### src/rtl/fuzz_round_ctrl.sv
// Round controller for a fuzzing harness: sequences reload, core reset hold,
// the run phase and a one-cycle report. While the core runs, it raises a
// software interrupt when coverage stalls or the watchdog expires.
module fuzz_round_ctrl #(
    parameter int unsigned MAX_WAIT_CYCLE = 1000,
    parameter int unsigned WATCHDOG_LIMIT = 50000,
    parameter int unsigned MAX_CYCLES     = 2000000000,
    parameter int unsigned RESET_CYCLES   = 4
) (
    input  logic        clock,
    input  logic        reset,
    input  logic        start,
    input  logic        reload_done,
    input  logic [63:0] tohost,
    input  logic [29:0] cov,
    output logic        core_reset,
    output logic        interrupt,
    output logic        busy,
    output logic        round_valid,
    output logic [1:0]  round_status,
    output logic [63:0] cycle_count
);

    typedef enum logic [2:0] {
        ST_IDLE,
        ST_LOAD,
        ST_HOLD,
        ST_RUN,
        ST_REPORT
    } state_t;

    localparam logic [7:0]  HOLD_LAST    = 8'(RESET_CYCLES - 1);
    localparam logic [63:0] MAX_CYCLES_W = 64'(MAX_CYCLES);
    localparam logic [63:0] WD_LIMIT_W   = 64'(WATCHDOG_LIMIT);
    localparam logic [63:0] MAX_WAIT_W   = 64'(MAX_WAIT_CYCLE);
    localparam logic [1:0]  STATUS_PASS    = 2'd0;
    localparam logic [1:0]  STATUS_TIMEOUT = 2'd1;

    state_t      state_q, state_d;
    logic [7:0]  holdCnt_q, holdCnt_d;
    logic [63:0] cycleCnt_q, cycleCnt_d;
    logic [63:0] stallCnt_q, stallCnt_d;
    logic [63:0] watchdog_q, watchdog_d;
    logic [29:0] preCov_q, preCov_d;
    logic [1:0]  status_q, status_d;

    logic [63:0] stallLimit;
    logic        unusedTohost;

    // Only bit 0 of tohost carries the pass flag; the rest is deliberately ignored.
    assign unusedTohost = ^tohost[63:1];

    // Stall limit scales with the coverage summary's upper field; 64-bit product cannot overflow.
    assign stallLimit = MAX_WAIT_W * (64'(cov[29:19]) + 64'd1);

    // State and counter registers; reset aborts any round without reporting.
    always_ff @(posedge clock) begin
        if (reset) begin
            state_q    <= ST_IDLE;
            holdCnt_q  <= '0;
            cycleCnt_q <= '0;
            stallCnt_q <= '0;
            watchdog_q <= '0;
            preCov_q   <= '0;
            status_q   <= STATUS_PASS;
        end else begin
            state_q    <= state_d;
            holdCnt_q  <= holdCnt_d;
            cycleCnt_q <= cycleCnt_d;
            stallCnt_q <= stallCnt_d;
            watchdog_q <= watchdog_d;
            preCov_q   <= preCov_d;
            status_q   <= status_d;
        end
    end

    // Next-state logic: round sequencing plus the RUN-phase counters.
    always_comb begin
        state_d    = state_q;
        holdCnt_d  = holdCnt_q;
        cycleCnt_d = cycleCnt_q;
        stallCnt_d = stallCnt_q;
        watchdog_d = watchdog_q;
        preCov_d   = preCov_q;
        status_d   = status_q;

        case (state_q)
            ST_IDLE: begin
                if (start) begin
                    state_d    = ST_LOAD;
                    cycleCnt_d = '0;
                    stallCnt_d = '0;
                    watchdog_d = '0;
                    preCov_d   = '0;
                end
            end
            ST_LOAD: begin
                if (reload_done) begin
                    state_d   = ST_HOLD;
                    holdCnt_d = '0;
                end
            end
            ST_HOLD: begin
                if (holdCnt_q == HOLD_LAST) begin
                    state_d    = ST_RUN;
                    cycleCnt_d = 64'd1;
                end else begin
                    holdCnt_d = holdCnt_q + 8'd1;
                end
            end
            ST_RUN: begin
                if (cov != preCov_q) begin
                    preCov_d   = cov;
                    stallCnt_d = '0;
                end else if (stallCnt_q != '1) begin
                    stallCnt_d = stallCnt_q + 64'd1;
                end
                if (watchdog_q != '1) begin
                    watchdog_d = watchdog_q + 64'd1;
                end
                if (tohost[0]) begin
                    state_d  = ST_REPORT;
                    status_d = STATUS_PASS;
                end else if (cycleCnt_q >= MAX_CYCLES_W) begin
                    state_d  = ST_REPORT;
                    status_d = STATUS_TIMEOUT;
                end else begin
                    cycleCnt_d = cycleCnt_q + 64'd1;
                end
            end
            ST_REPORT: begin
                state_d = ST_IDLE;
            end
            default: begin
                state_d = ST_IDLE;
            end
        endcase
    end

    // Outputs decode the registered state; interrupt also looks at the live coverage field.
    always_comb begin
        core_reset   = (state_q != ST_RUN);
        busy         = (state_q != ST_IDLE);
        round_valid  = (state_q == ST_REPORT);
        round_status = status_q;
        cycle_count  = cycleCnt_q;
        interrupt    = (state_q == ST_RUN) &&
                       ((stallCnt_q >= stallLimit) || (watchdog_q >= WD_LIMIT_W));
    end

endmodule

### config.mk
export PLATFORM = asap7
export DESIGN_NAME = fuzz_round_ctrl
export DESIGN_NICKNAME = d
export VERILOG_FILES = /design/src/rtl/fuzz_round_ctrl.sv
export SDC_FILE = /design/constraint.sdc
export NUM_CORES = 1
export LEC_CHECK = 0
export BUFFER_PORTS_ARGS = -buffer_cell BUFx2_ASAP7_75t_R
export CAP_MARGIN = 10
export CELL_PAD_IN_SITES_DETAIL_PLACEMENT = 1
export CELL_PAD_IN_SITES_GLOBAL_PLACEMENT = 1
export CORE_ASPECT_RATIO = 1.1
export CORE_MARGIN = 2
export CORE_UTILIZATION = 43
export CORNER = BC
export DETAILED_ROUTE_END_ITERATION = 7
export GPL_ROUTABILITY_DRIVEN = 0
export PLACE_DENSITY = 0.85
export SLEW_MARGIN = 10
export SYNTH_ARGS = -nofsm -noshare
export SYNTH_HDL_FRONTEND = slang
export SYNTH_SLANG_ARGS = --single-unit
### constraint.sdc
# times in ps, capacitances in fF
create_clock -name clock -period 880 [get_ports clock]
set_input_delay 176 -clock clock [delete_from_list [all_inputs] [get_ports clock]]
set_output_delay 176 -clock clock [all_outputs]
set_load 5 [all_outputs]
== Word level (Yosys, flattened, before mapping) ==
Cells that the tools add are included.
Storage, ports and cells
  bits in registers: 235
  output and inout bits: 70
  logic and storage cells: 74
Operators by class
  $add $sub $neg: 5
  multiply operators: 1
  order comparisons: 3
  eq/ne operators: 19
  multiplexer cells: 24
  reduce and logical (&&, ||, !) cells: 15
Operator list (number)
  $mux W64: 7
  $pmux W64 S2: 2
  $add A64 B1 Y64 const B: 3
  $pmux W64 S3: 1
  $ne A64 B64 Y1 const B: 2
  $ge A64 B16 Y1 const B: 1
  $ge A64 B22 Y1: 1
  $ge A64 B31 Y1 const B: 1
  $mux W30: 2
  $pmux W30 S2: 1
  $ne A30 B30 Y1: 1
  $mul A7 B12 Y19 const A: 1
  $mux W8: 2
  $ne A2 B2 Y1 const B: 8
  $pmux W8 S2: 1
  $mux W3: 5
  $add A11 B1 Y12 const B: 1
  $pmux W3 S4: 1
  $reduce_and A3 Y1: 4
  $add A8 B1 Y8 const B: 1
  $eq A8 B2 Y1 const B: 1
  $eq A3 B2 Y1 const B: 2
  $ne A3 B3 Y1 const B: 2
  $reduce_bool A2 Y1: 3
  other kinds (11): 13

== Longest topological paths before layout ==
Gate-level depths: netlist of the first run.
  depth after elaboration: 5
  mapped depth: 26

== Worst setup path before layout of the first run ==
OpenSTA, ideal clock, no wires.
  kind: input to output
  start point: in cov[20]
  end point: out interrupt
  arrival: 759.0 ps
  required time: 704.0 ps
  slack: -55.0 ps
  stages on the path: 23
  path buffers: 2
  path through: BUFx3 -> AND4x1 -> BUFx3 -> XNOR2x2 -> INVx1 -> FAx1 -> FAx1 -> FAx1 -> INVx1 -> FAx1 -> INVx1 -> FAx1 -> XNOR2x2 -> OR3x1 -> OA211x2 -> OAI22x1 -> OA31x2 -> AO21x1 -> AO22x1 -> AO222x2 -> AO221x1 -> AND5x1 -> AO21x2
Between the ends
  cells in the longest elaborated chain, start to end: 5
RTL lines
  start, declared: RTL line 15  | input logic [29:0] cov,
  $add A11 B1 Y12: RTL line 54  | assign stallLimit = MAX_WAIT_W * (64'(cov[29:19]) + 64'd1);
  $mul A7 B12 Y19: RTL line 54
  $ge A64 B22 Y1: RTL line 148  | ((stallCnt_q >= stallLimit) || (watchdog_q >= WD_LIMIT_W));
  $logic_or A1 B1 Y1: RTL line 148
  $logic_and A1 B1 Y1: RTL line 147  | interrupt = (state_q == ST_RUN) &&
  end, declared: RTL line 17  | output logic interrupt,
No other way between the ends.

== Worst setup path after layout of the first run ==
Ends and elaborated chain as after synthesis.

==> reports/qor.csv, run 1 <==
stage,metric,value,unit
place,DP Worst Slack,-62.0,ps
worst_setup_path,CP Capture Type,output port,
worst_setup_path,"critical path fanouts, max",7,
yosys,Synth Cell Area,197,um^2
layout,Final #Nets,1795,
outcome,failing checks,negative setup slack,
sta,Clock Skews,6.93,ps
drt,DR vias/cell,7.57,
floorplan,die height,26.4,um
worst_setup_path,reg2reg path depth,11,
floorplan,Rows,82,
worst_setup_path,WP data required,704,ps
clock_tree,CTS tree,done,
drt,Pre-Repair DR Iteration Count,4,
worst_setup_path,worst r2r src,state_q[0]$_SDFFE_PP0P_,
grt,total grt overflow,0,
yosys,Synth Instances,1531,
worst_setup_path,r2r endpoint,stallCnt_q[62]$_SDFFE_PP0P_,
clock_tree,clock transition at the registers of the reported paths,14,ps
sta,RSZ-0062 raised after global routing,yes,
yosys,most numerous cell in the Yosys netlist,DFFHQNx1,
layout,Antenna diodes,0,
clock_tree,Num CTS Buffers,14,
worst_hold_path,Hold Crit Start,cycle_count[44]$_SDFFE_PP0P_,
clock_tree,Clock Sinks,234,
power_and_ir_drop,Lkg Pwr,145,nW
worst_hold_path,hold endpoint,cycle_count[44]$_SDFFE_PP0P_,
yosys,Cell variety after synth,48,
layout,cell area after layout,217,um^2
sta,# setup viols final,1,
floorplan,Die X,24.4,um
sta,fin crit share,104,%
clock_tree,cts hold-fix bufs,0,
drt,Vias,13900,
sta,Slew Limit Fails,0,
sta,Slew headroom,38.9,%
layout,ratio of cells with drive above 1 in the final layout,33.6,%
sta,number of failing hold endpoints at the final stage,0,
yosys,Post-Syn Nets,1659,
place,DP Area,211,um^2
job,maxcap violations,0,
yosys,top_reg_cell synth,DFFHQNx1,
drt,drt first-iter violations,372,
grt,first-pass GRT wire length,6.58,mm
sta,setup ws final,-35.6,ps
floorplan,Ports,168,
layout,Layout area overhead,10.6,%
clock_tree,clk root buf,BUFx8,
yosys,Yosys Warn Count,1,
drt,DR DRC count,0,
yosys,synth cell count leaders,"234 x DFFHQNx1, 172 x INVx1, 125 x AND3x1",
floorplan,effective utilization at floorplan,43.7,%
floorplan,CORE AREA,450,um^2
grt,number of global-route vias before repair,13700,
yosys,sequential area share after synthesis,34.7,%
sta,Worst-Margin Slew,195,ps
yosys,largest area contributor in the netlist,DFFHQNx1,
worst_setup_path,crit start category,primary input,
grt,largest net degree at the start of global routing,64,
worst_hold_path,Worst Hold Path Cells,1,
worst_setup_path,crit path DAT,740,ps
sta,Tmin final,916,ps
drt,per-cell routed wire length,2.21,um
floorplan,die area,644,um^2
clock_tree,H-tree lvl count,1,
yosys,Synth area leaders,"DFFHQNx1 35%, XOR2x2 5.6%, AND3x1 5.6%",
layout,# fillers,2919,
power_and_ir_drop,PwrDens,5610,mW/mm^2
place,port bufs,103,
worst_hold_path,worst min path class,reg2reg,
drt,final wirelength,4.06,mm
clock_tree,clock buffer depth,3,
yosys,ys async rst share,0,%
drt,Routed Antenna Nets,0,
grt,GRT Util Overall,7.38,%
power_and_ir_drop,peak supply drop,2640,uV
worst_setup_path,WS Path Type,in2out,
outcome,status,"finished, violations left",
clock_tree,Worst-Skew Late Latency,64,ps
yosys,share of the synthesized area in the top cell type,34.7,%
yosys,syn avg cell area,0.128,um^2
worst_setup_path,FF-to-FF setup slack,478,ps
sta,fmax,1.09,GHz
yosys,#FFs+latches synth,234,
place,placed wire-length estimate,3.10,mm
## cells by family (layout without fill, tap and decap cells)
family	Yosys count	after routing	synth area share (%)
AND/OR/NAND/NOR	678	678	32.1
flip-flops	234	234	34.7
adder cells (fa/ha/maj)	35	35	3.45
other	1	1	0.0223
buffers and inverters	238	381	6.59
XOR/XNOR	115	115	9.38
AO/OA/AOI/OAI	230	230	13.7
## routing by layer
| layer | up-vias | routed length [um] | track usage (%) | share of wire (%) |
|---|---|---|---|---|
| M7 | - | 0 | 0 | 0 |
| M3 | 480 | 2140 | 16.4 | 53 |
| M2 | 7844 | 1530 | 15.5 | 38 |
| M1 | 5524 | - | - | - |
| M5 | 0 | 75 | 1.03 | 1.8 |
| M4 | 64 | 325 | 2.54 | 8.0 |
| M6 | 0 | 0 | 0 | 0 |
## repair_timing
| item | 4_1_cts | 5_1_grt |
|---|---|---|
| setup buffers | 6 | 0 |
| setup endpoints to repair | 1 | 1 |
| pin swaps | 21 | 6 |
| resized for setup | 18 | 0 |
## power breakdown
group / internal (mW) / switching (mW)
combinational: 0.271 / 0.227
sequential: 0.404 / 0.00234
clock: 0.172 / 0.143
total: 0.847 / 0.373
## state kept, by name, indices dropped and copies added, names as in the netlist
register      flops
cycle_count      64
stallCnt_q       64
watchdog_q       64
preCov_q         30
holdCnt_q         8
state_q           3
round_status      1
## area by class of cell
cell class / instances / area (um^2) / share of cell area [%]
tie: 1 / 0.0437 / 0.0201
sequential: 234 / 68.2 / 31.4
inverter: 172 / 7.57 / 3.48
tap: 164 / 4.78 / 2.20
multi-input combinational: 1058 / 115 / 53.1
clock buffer: 22 / 5.50 / 2.53
clock inverter: 1 / 0.0729 / 0.0335
timing repair buffer: 186 / 15.8 / 7.27
## worst max-delay path by stage
| stage | from | endpoint | slack [ps] |
|---|---|---|---|
| finish | cov[20] | interrupt | -36 |
| detailed placement | cov[21] | interrupt | -62 |
| global placement | cov[20] | interrupt | -59 |
| CTS | cov[20] | interrupt | -39 |
| global route | cov[20] | interrupt | -61 |
| floorplan | cov[21] | interrupt | -50 |
## metrics by stage
| step | hold WS [ps] | std cells | util (%) | setup TNS, ps | total power, mW |
|---|---|---|---|---|---|
| final | 43.3 | 1838 | 48.3 | -35.6 | 1.22 |
| after global routing | 44.4 | 1838 | 48.3 | -60.9 | 1.26 |
| after CTS | 43.2 | 1838 | 48.3 | -38.6 | 1.22 |
| after detailed placement | 42.4 | 1809 | 46.8 | -62.0 | 0.915 |
| after global placement | 40.9 | 1808 | 46.8 | -59.0 | 0.906 |
| after floorplan | 39.3 | 1531 | - | -49.9 | 0.824 |
## worst max-delay path, cell delays in order
cell and delay [ps]:
BUFx12f 10, BUFx12f 14, BUFx12f 13, XNOR2x2 24, AND2x2 14, AO21x1 16, XNOR2x2 23, FAx1 29
INVx1 15, FAx1 30, INVx1 12, FAx1 31, INVx1 12, FAx1 21, INVx1 13, FAx1 43
XNOR2x2 30, OR3x1 18, OA211x2 26, OAI22x1 10, OA31x2 23, AO21x1 13, AO22x1 16, AO222x2 23
AO221x1 21, AND5x1 29, AO21x2 16, BUFx6f 13
## cell usage in the layout, fill, tap and decap left out, types with 6 or more instances in the layout
master and n:
AND2x2 80, AND3x1 125, AND4x1 40, AND5x1 18, AO21x1 35, AO32x1 36, AOI21x1 36, BUFx16f 12
BUFx2 101, BUFx3 76, BUFx6f 6, DFFHQNx1 234, FAx1 30, INVx1 170, NAND2x1 95, NOR2x1 37
OA211x2 23, OA21x2 26, OAI21x1 44, OR2x2 67, OR3x1 106, OR3x2 8, OR4x1 54, OR5x1 27
XNOR2x2 46, XOR2x2 69
(Power assumes the default switching activity.)
==> run 2: changes to the inputs <==
- CORE_UTILIZATION: 43 -> 25
- PLACE_DENSITY: 0.85 -> 0.62
==> run 2 against run 1 <==
Against the previous run:
- the run still ends with negative setup slack unresolved
- first-iteration DRC count shrank 17%
- utilization shrank 20 points
- final cell count grew 5.6%
- hold slack gained 0.059 ps
- sequential power is essentially flat
- worst setup slack lost 6.5 ps
- clock-buffer cell count shrank 1
- register-to-register slack is essentially flat
- combinational power is essentially flat
- flip-flop and latch count is the same
- die area grew 59%
- largest cell class unchanged
- highest routed layer unchanged
==> reports/qor.csv, run 2 (synthesis results as in run 1) <==
stage,metric,value,unit
outcome,status,"finished, violations left",
outcome,failing checks,negative setup slack,
floorplan,Rows,108,
drt,final wirelength,4.28,mm
worst_setup_path,CP max stage cell,FAx1,
worst_setup_path,crit path DAT,746,ps
layout,"most common cell after layout, fill and taps aside",DFFHQNx1,
drt,M4 WL post-DR,262,um
sta,# setup viols final,1,
grt,first-pass GRT wire length,6.83,mm
layout,area occupied by multi-input gates,115,um^2
worst_setup_path,Max stage delay on crit path,36,ps
sta,number of failing hold endpoints at the final stage,0,
grt,largest net degree at the start of global routing,64,
floorplan,effective utilization at floorplan,25.3,%
sta,Slew headroom,43.3,%
layout,# fillers,4066,
layout,ratio of cells with drive above 1 in the final layout,33.5,%
floorplan,Die X,30.7,um
floorplan,die area,0.00103,mm^2
worst_setup_path,FF-to-FF setup slack,476,ps
drt,WL M3,2.11,mm
layout,Antenna diodes,0,
place,placed wire-length estimate,3.29,mm
clock_tree,Num CTS Buffers,15,
worst_setup_path,CP bufs+invs,10,
worst_setup_path,"critical path fanouts, max",12,
sta,Worst-Margin Slew,181,ps
sta,Hold Slack,43.4,ps
worst_setup_path,crit start category,primary input,
drt,Routed Antenna Nets,0,
clock_tree,clk root buf,BUFx8,
sta,fin crit share,105,%
drt,drt first-iter violations,308,
place,port bufs,103,
worst_setup_path,CP Capture Type,output port,
layout,register area,68.2,um^2
layout,Layout area overhead,12.2,%
clock_tree,H-tree lvl count,1,
drt,DR DRC count,0,
clock_tree,Worst-Skew Late Latency,65,ps
layout,most frequent cells in the layout,"234 x DFFHQNx1, 170 x INVx1, 125 x AND3x1",
sta,setup ws final,-42.1,ps
drt,M2 wire length,1.82,mm
worst_hold_path,hold endpoint,cycle_count[60]$_SDFFE_PP0P_,
sta,Tmin final,922,ps
layout,Final #Nets,1792,
floorplan,die height,33.4,um
clock_tree,cts hold-fix bufs,0,
worst_setup_path,WS Path Type,in2out,
layout,cell area after layout,221,um^2
power_and_ir_drop,Lkg Pwr,145,nW
clock_tree,clock transition at the registers of the reported paths,13,ps
sta,Slew Limit Fails,0,
floorplan,Ports,168,
sta,Clock Skews,6.43,ps
sta,RSZ-0062 raised after global routing,yes,
power_and_ir_drop,peak supply drop,3370,uV
drt,Pre-Repair DR Iteration Count,4,
worst_setup_path,critical path's top delay family,compound AO/OA/AOI/OAI gates,
drt,Vias,13700,
worst_hold_path,Hold Crit Start,cycle_count[60]$_SDFFE_PP0P_,
sta,fmax,1.08,GHz
floorplan,CORE AREA,778,um^2
worst_hold_path,worst min path class,reg2reg,
worst_setup_path,r2r endpoint,stallCnt_q[62]$_SDFFE_PP0P_,
worst_setup_path,reg2reg path depth,11,
worst_setup_path,WP data required,704,ps
clock_tree,CTS tree,done,
power_and_ir_drop,PwrDens,5650,mW/mm^2
grt,number of global-route vias before repair,13500,
drt,per-cell routed wire length,2.21,um
grt,GRT Util Overall,4.91,%
worst_setup_path,worst r2r src,state_q[0]$_SDFFE_PP0P_,
clock_tree,Clock Sinks,234,
worst_hold_path,Worst Hold Path Cells,1,
job,maxcap violations,0,
place,DP Area,214,um^2
clock_tree,clock buffer depth,3,
drt,DR vias/cell,7.08,
grt,total grt overflow,0,
-- run 2: cell types whose count changed in the layout (fill, tap and decap cells not counted), sizes merged --
cell and delta:
BUF -5, INV +1
-- run 2: cell type report --
class	instances	share of cell area (%)
multi-input combinational	1058	52.3
inverter	172	3.44
timing repair buffer	182	6.95
clock inverter	2	0.112
tie	1	0.0198
clock buffer	21	2.68
tap	271	3.58
sequential	234	30.9
-- run 2: what timing repair did --
action                                  CTS  global route
resized for setup                        23             1
setup buffers                             2             0
pin swaps                                13             2
endpoints found under the setup margin    1             1
-- run 2: worst max path at each step --
stage | depth (start not counted) | start | endpoint | slack (ps)
floorplan | 23 | cov[21] | interrupt | -50
global placement | 25 | cov[21] | interrupt | -63
detailed placement | 25 | cov[21] | interrupt | -61
CTS | 26 | cov[20] | interrupt | -49
global route | 26 | cov[20] | interrupt | -66
finish | 29 | cov[19] | interrupt | -42
-- run 2: power breakdown --
part           switching (mW)  total [mW]  leakage (nW)  internal [mW]
logic                   0.228       0.499           100          0.270
registers             0.00231       0.407          38.6          0.404
clock network           0.149       0.341          6.08          0.192
total                   0.380        1.25           145          0.866
-- run 2: through the flow --
stage          util (%)  setup TNS, ps  std cells  worst slack [ps]  total power, mW
5_1_grt            28.4          -66.3       1941             -66.3             1.29
3_5_place_dp       27.5          -60.9       1916             -60.9            0.914
4_1_cts            28.4          -49.1       1941             -49.1             1.26
3_3_place_gp       27.4          -62.8       1915             -62.8            0.909
2_1_floorplan         -          -49.9       1531             -49.9            0.824
6_report           28.4          -42.1       1941             -42.1             1.25
-- run 2: metal layers --
layer  up-vias  global-route usage, %  share of wire, %
M3         375                   10.2                49
M6           0                      0                 0
M2        7772                   11.2                43
M4          71                   1.52               6.1
M1        5515                      -                 -
M7           -                      0                 0
M5           0                  0.758               2.0
==> run 3: changes to the inputs <==
- PLACE_DENSITY: 0.62 -> 0.6
- clock period: 880 -> 960 ps (I/O delays scaled with it)
==> run 3 against run 2 <==
Against the previous run:
- the run now ends clean
- hold slack worse by 1.4 ps
- via count is 1.1% lower
- worst setup slack better by 47 ps
- largest cell class unchanged
- largest power group unchanged
==> reports/qor.csv, run 3 (synthesis results as in run 1) <==
stage,metric,value,unit
floorplan,Ports,168,
clock_tree,H-tree lvl count,1,
place,DP Worst Slack,-37.4,ps
sta,fmax,1.05,GHz
job,maxcap violations,0,
place,placed insts,1891,
sta,Clock Skews,6.75,ps
grt,GRT Util Overall,4.92,%
clock_tree,Worst-Skew Late Latency,67,ps
worst_hold_path,hold endpoint,cycle_count[60]$_SDFFE_PP0P_,
grt,number of global-route vias before repair,13300,
worst_setup_path,worst r2r src,state_q[0]$_SDFFE_PP0P_,
floorplan,die height,33.4,um
drt,DR vias/cell,7.02,
floorplan,effective utilization at floorplan,25.3,%
sta,fin crit share,99.5,%
power_and_ir_drop,PwrDens,5180,mW/mm^2
drt,Vias,13600,
worst_setup_path,reg2reg path depth,11,
worst_setup_path,WS Path Type,in2out,
sta,RSZ-0062 raised after global routing,yes,
sta,# setup viols final,0,
worst_setup_path,FF-to-FF setup slack,555,ps
drt,Routed Antenna Nets,0,
clock_tree,CTS tree,done,
place,DP Area,211,um^2
worst_setup_path,WP data required,768,ps
worst_hold_path,Hold Crit Start,cycle_count[60]$_SDFFE_PP0P_,
layout,"most common cell after layout, fill and taps aside",DFFHQNx1,
place,port bufs,103,
worst_setup_path,crit start category,primary input,
clock_tree,clock transition at the registers of the reported paths,14,ps
drt,DR DRC count,0,
clock_tree,Clock Sinks,234,
power_and_ir_drop,Power Total,1.14,mW
worst_setup_path,CP Capture Type,output port,
layout,ratio of cells with drive above 1 in the final layout,33.4,%
drt,final wirelength,4.29,mm
power_and_ir_drop,Lkg Pwr,144,nW
worst_hold_path,Worst Hold Path Cells,1,
sta,Worst-Margin Slew,193,ps
sta,setup ws final,5.12,ps
grt,total grt overflow,0,
layout,cell area after layout,220,um^2
worst_setup_path,"critical path fanouts, max",4,
clock_tree,cts hold-fix bufs,0,
sta,Slew Limit Fails,0,
clock_tree,clock buffer depth,3,
floorplan,die area,0.00103,mm^2
floorplan,Die X,30.7,um
outcome,status,"finished, final reports clean",
layout,Post-Layout Cell Count,1936,
sta,number of failing hold endpoints at the final stage,0,
sta,Slew headroom,39.7,%
drt,Pre-Repair DR Iteration Count,4,
drt,drt first-iter violations,286,
clock_tree,Num CTS Buffers,15,
floorplan,CORE AREA,778,um^2
power_and_ir_drop,peak supply drop,3160,uV
clock_tree,clk root buf,BUFx8,
sta,Tmin final,955,ps
layout,Antenna diodes,0,
worst_setup_path,r2r endpoint,stallCnt_q[62]$_SDFFE_PP0P_,
drt,per-cell routed wire length,2.21,um
grt,largest net degree at the start of global routing,64,
place,placed wire-length estimate,3.26,mm
layout,Layout area overhead,11.9,%
layout,Final #Nets,1786,
grt,first-pass GRT wire length,6.81,mm
worst_setup_path,crit path DAT,763,ps
layout,most frequent cells in the layout,"234 x DFFHQNx1, 169 x INVx1, 125 x AND3x1",
floorplan,Rows,108,
layout,# fillers,4029,
worst_hold_path,worst min path class,reg2reg,
-- run 3: cell types whose count changed in the layout (fill, tap and decap cells not counted), moves of 2 or more --
cell / delta
BUFx3: -9
INVx2: +2
BUFx12: -2
BUFx4f: +7
-- run 3: report_power, final --
part           switching (mW)  total [mW]  internal, mW  leakage [nW]
Combinational           0.213       0.470         0.256           100
Clock                   0.138       0.296         0.158          5.55
Sequential            0.00215       0.373         0.371          38.6
Total                   0.353        1.14         0.785           144
-- run 3: how the worst max path moves through the flow --
stage	startpoint	to	cells past startpoint
after CTS	cov[20]	interrupt	29
after detailed placement	cov[21]	interrupt	28
after global routing	cov[20]	interrupt	29
after global placement	cov[21]	interrupt	28
after floorplan	cov[21]	interrupt	23
final	cov[22]	interrupt	26
-- run 3: worst max-delay path, stage by stage --
cell and delay [ps]:
BUFx4f 11, AND4x2 31, XNOR2x2 30, INVx3 8, FAx1 28, BUFx3 17, FAx1 36, BUFx3 18
FAx1 28, INVx1 13, FAx1 40, INVx1 18, FAx1 37, BUFx3 18, XNOR2x2 24, OR3x1 19
OA211x2 26, OAI22x1 10, OA31x2 24, AO21x1 13, AO22x1 16, AO222x2 23, AO211x2 20, AND5x1 28
AO21x2 17, BUFx6f 13
-- run 3: final cells by class --
type | instances | area [um^2] | area share [%]
Clock buffer | 22 | 5.47 | 2.49
Clock inverter | 2 | 0.496 | 0.225
Inverter | 172 | 7.58 | 3.45
Multi-Input combinational cell | 1058 | 115 | 52.5
Sequential cell | 234 | 68.2 | 31.0
Tap cell | 271 | 7.90 | 3.59
Tie cell | 1 | 0.0437 | 0.0199
Timing Repair Buffer | 176 | 14.8 | 6.72
-- run 3: per-stage QoR --
| stage | TNS [ps] | util, % | hold WS (ps) |
|---|---|---|---|
| 2_1_floorplan | -1.90 | - | 39.3 |
| 3_5_place_dp | -37.4 | 27.1 | 41.4 |
| 4_1_cts | 0 | 28.2 | 41.7 |
| 3_3_place_gp | -38.0 | 27.1 | 41.4 |
| 5_1_grt | -20.2 | 28.3 | 43.8 |
| 6_report | 0 | 28.3 | 42.0 |
-- run 3: repair_timing --
item | in CTS | in global routing
setup buffers | 21 | 1
pin swaps | 30 | 4
resized for setup | 18 | 10
endpoints found under the setup margin | 1 | 1
-- run 3: layer usage --
layer | global-route usage, % | up-vias | wire [um] | share of wire [%]
M3 | 10.3 | 427 | 2140 | 50
M1 | - | 5504 | - | -
M2 | 11.2 | 7577 | 1770 | 41
M6 | 0 | 0 | 0 | 0
M4 | 1.55 | 76 | 278 | 6.5
M7 | 0 | - | 0 | 0
M5 | 0.831 | 0 | 91 | 2.1
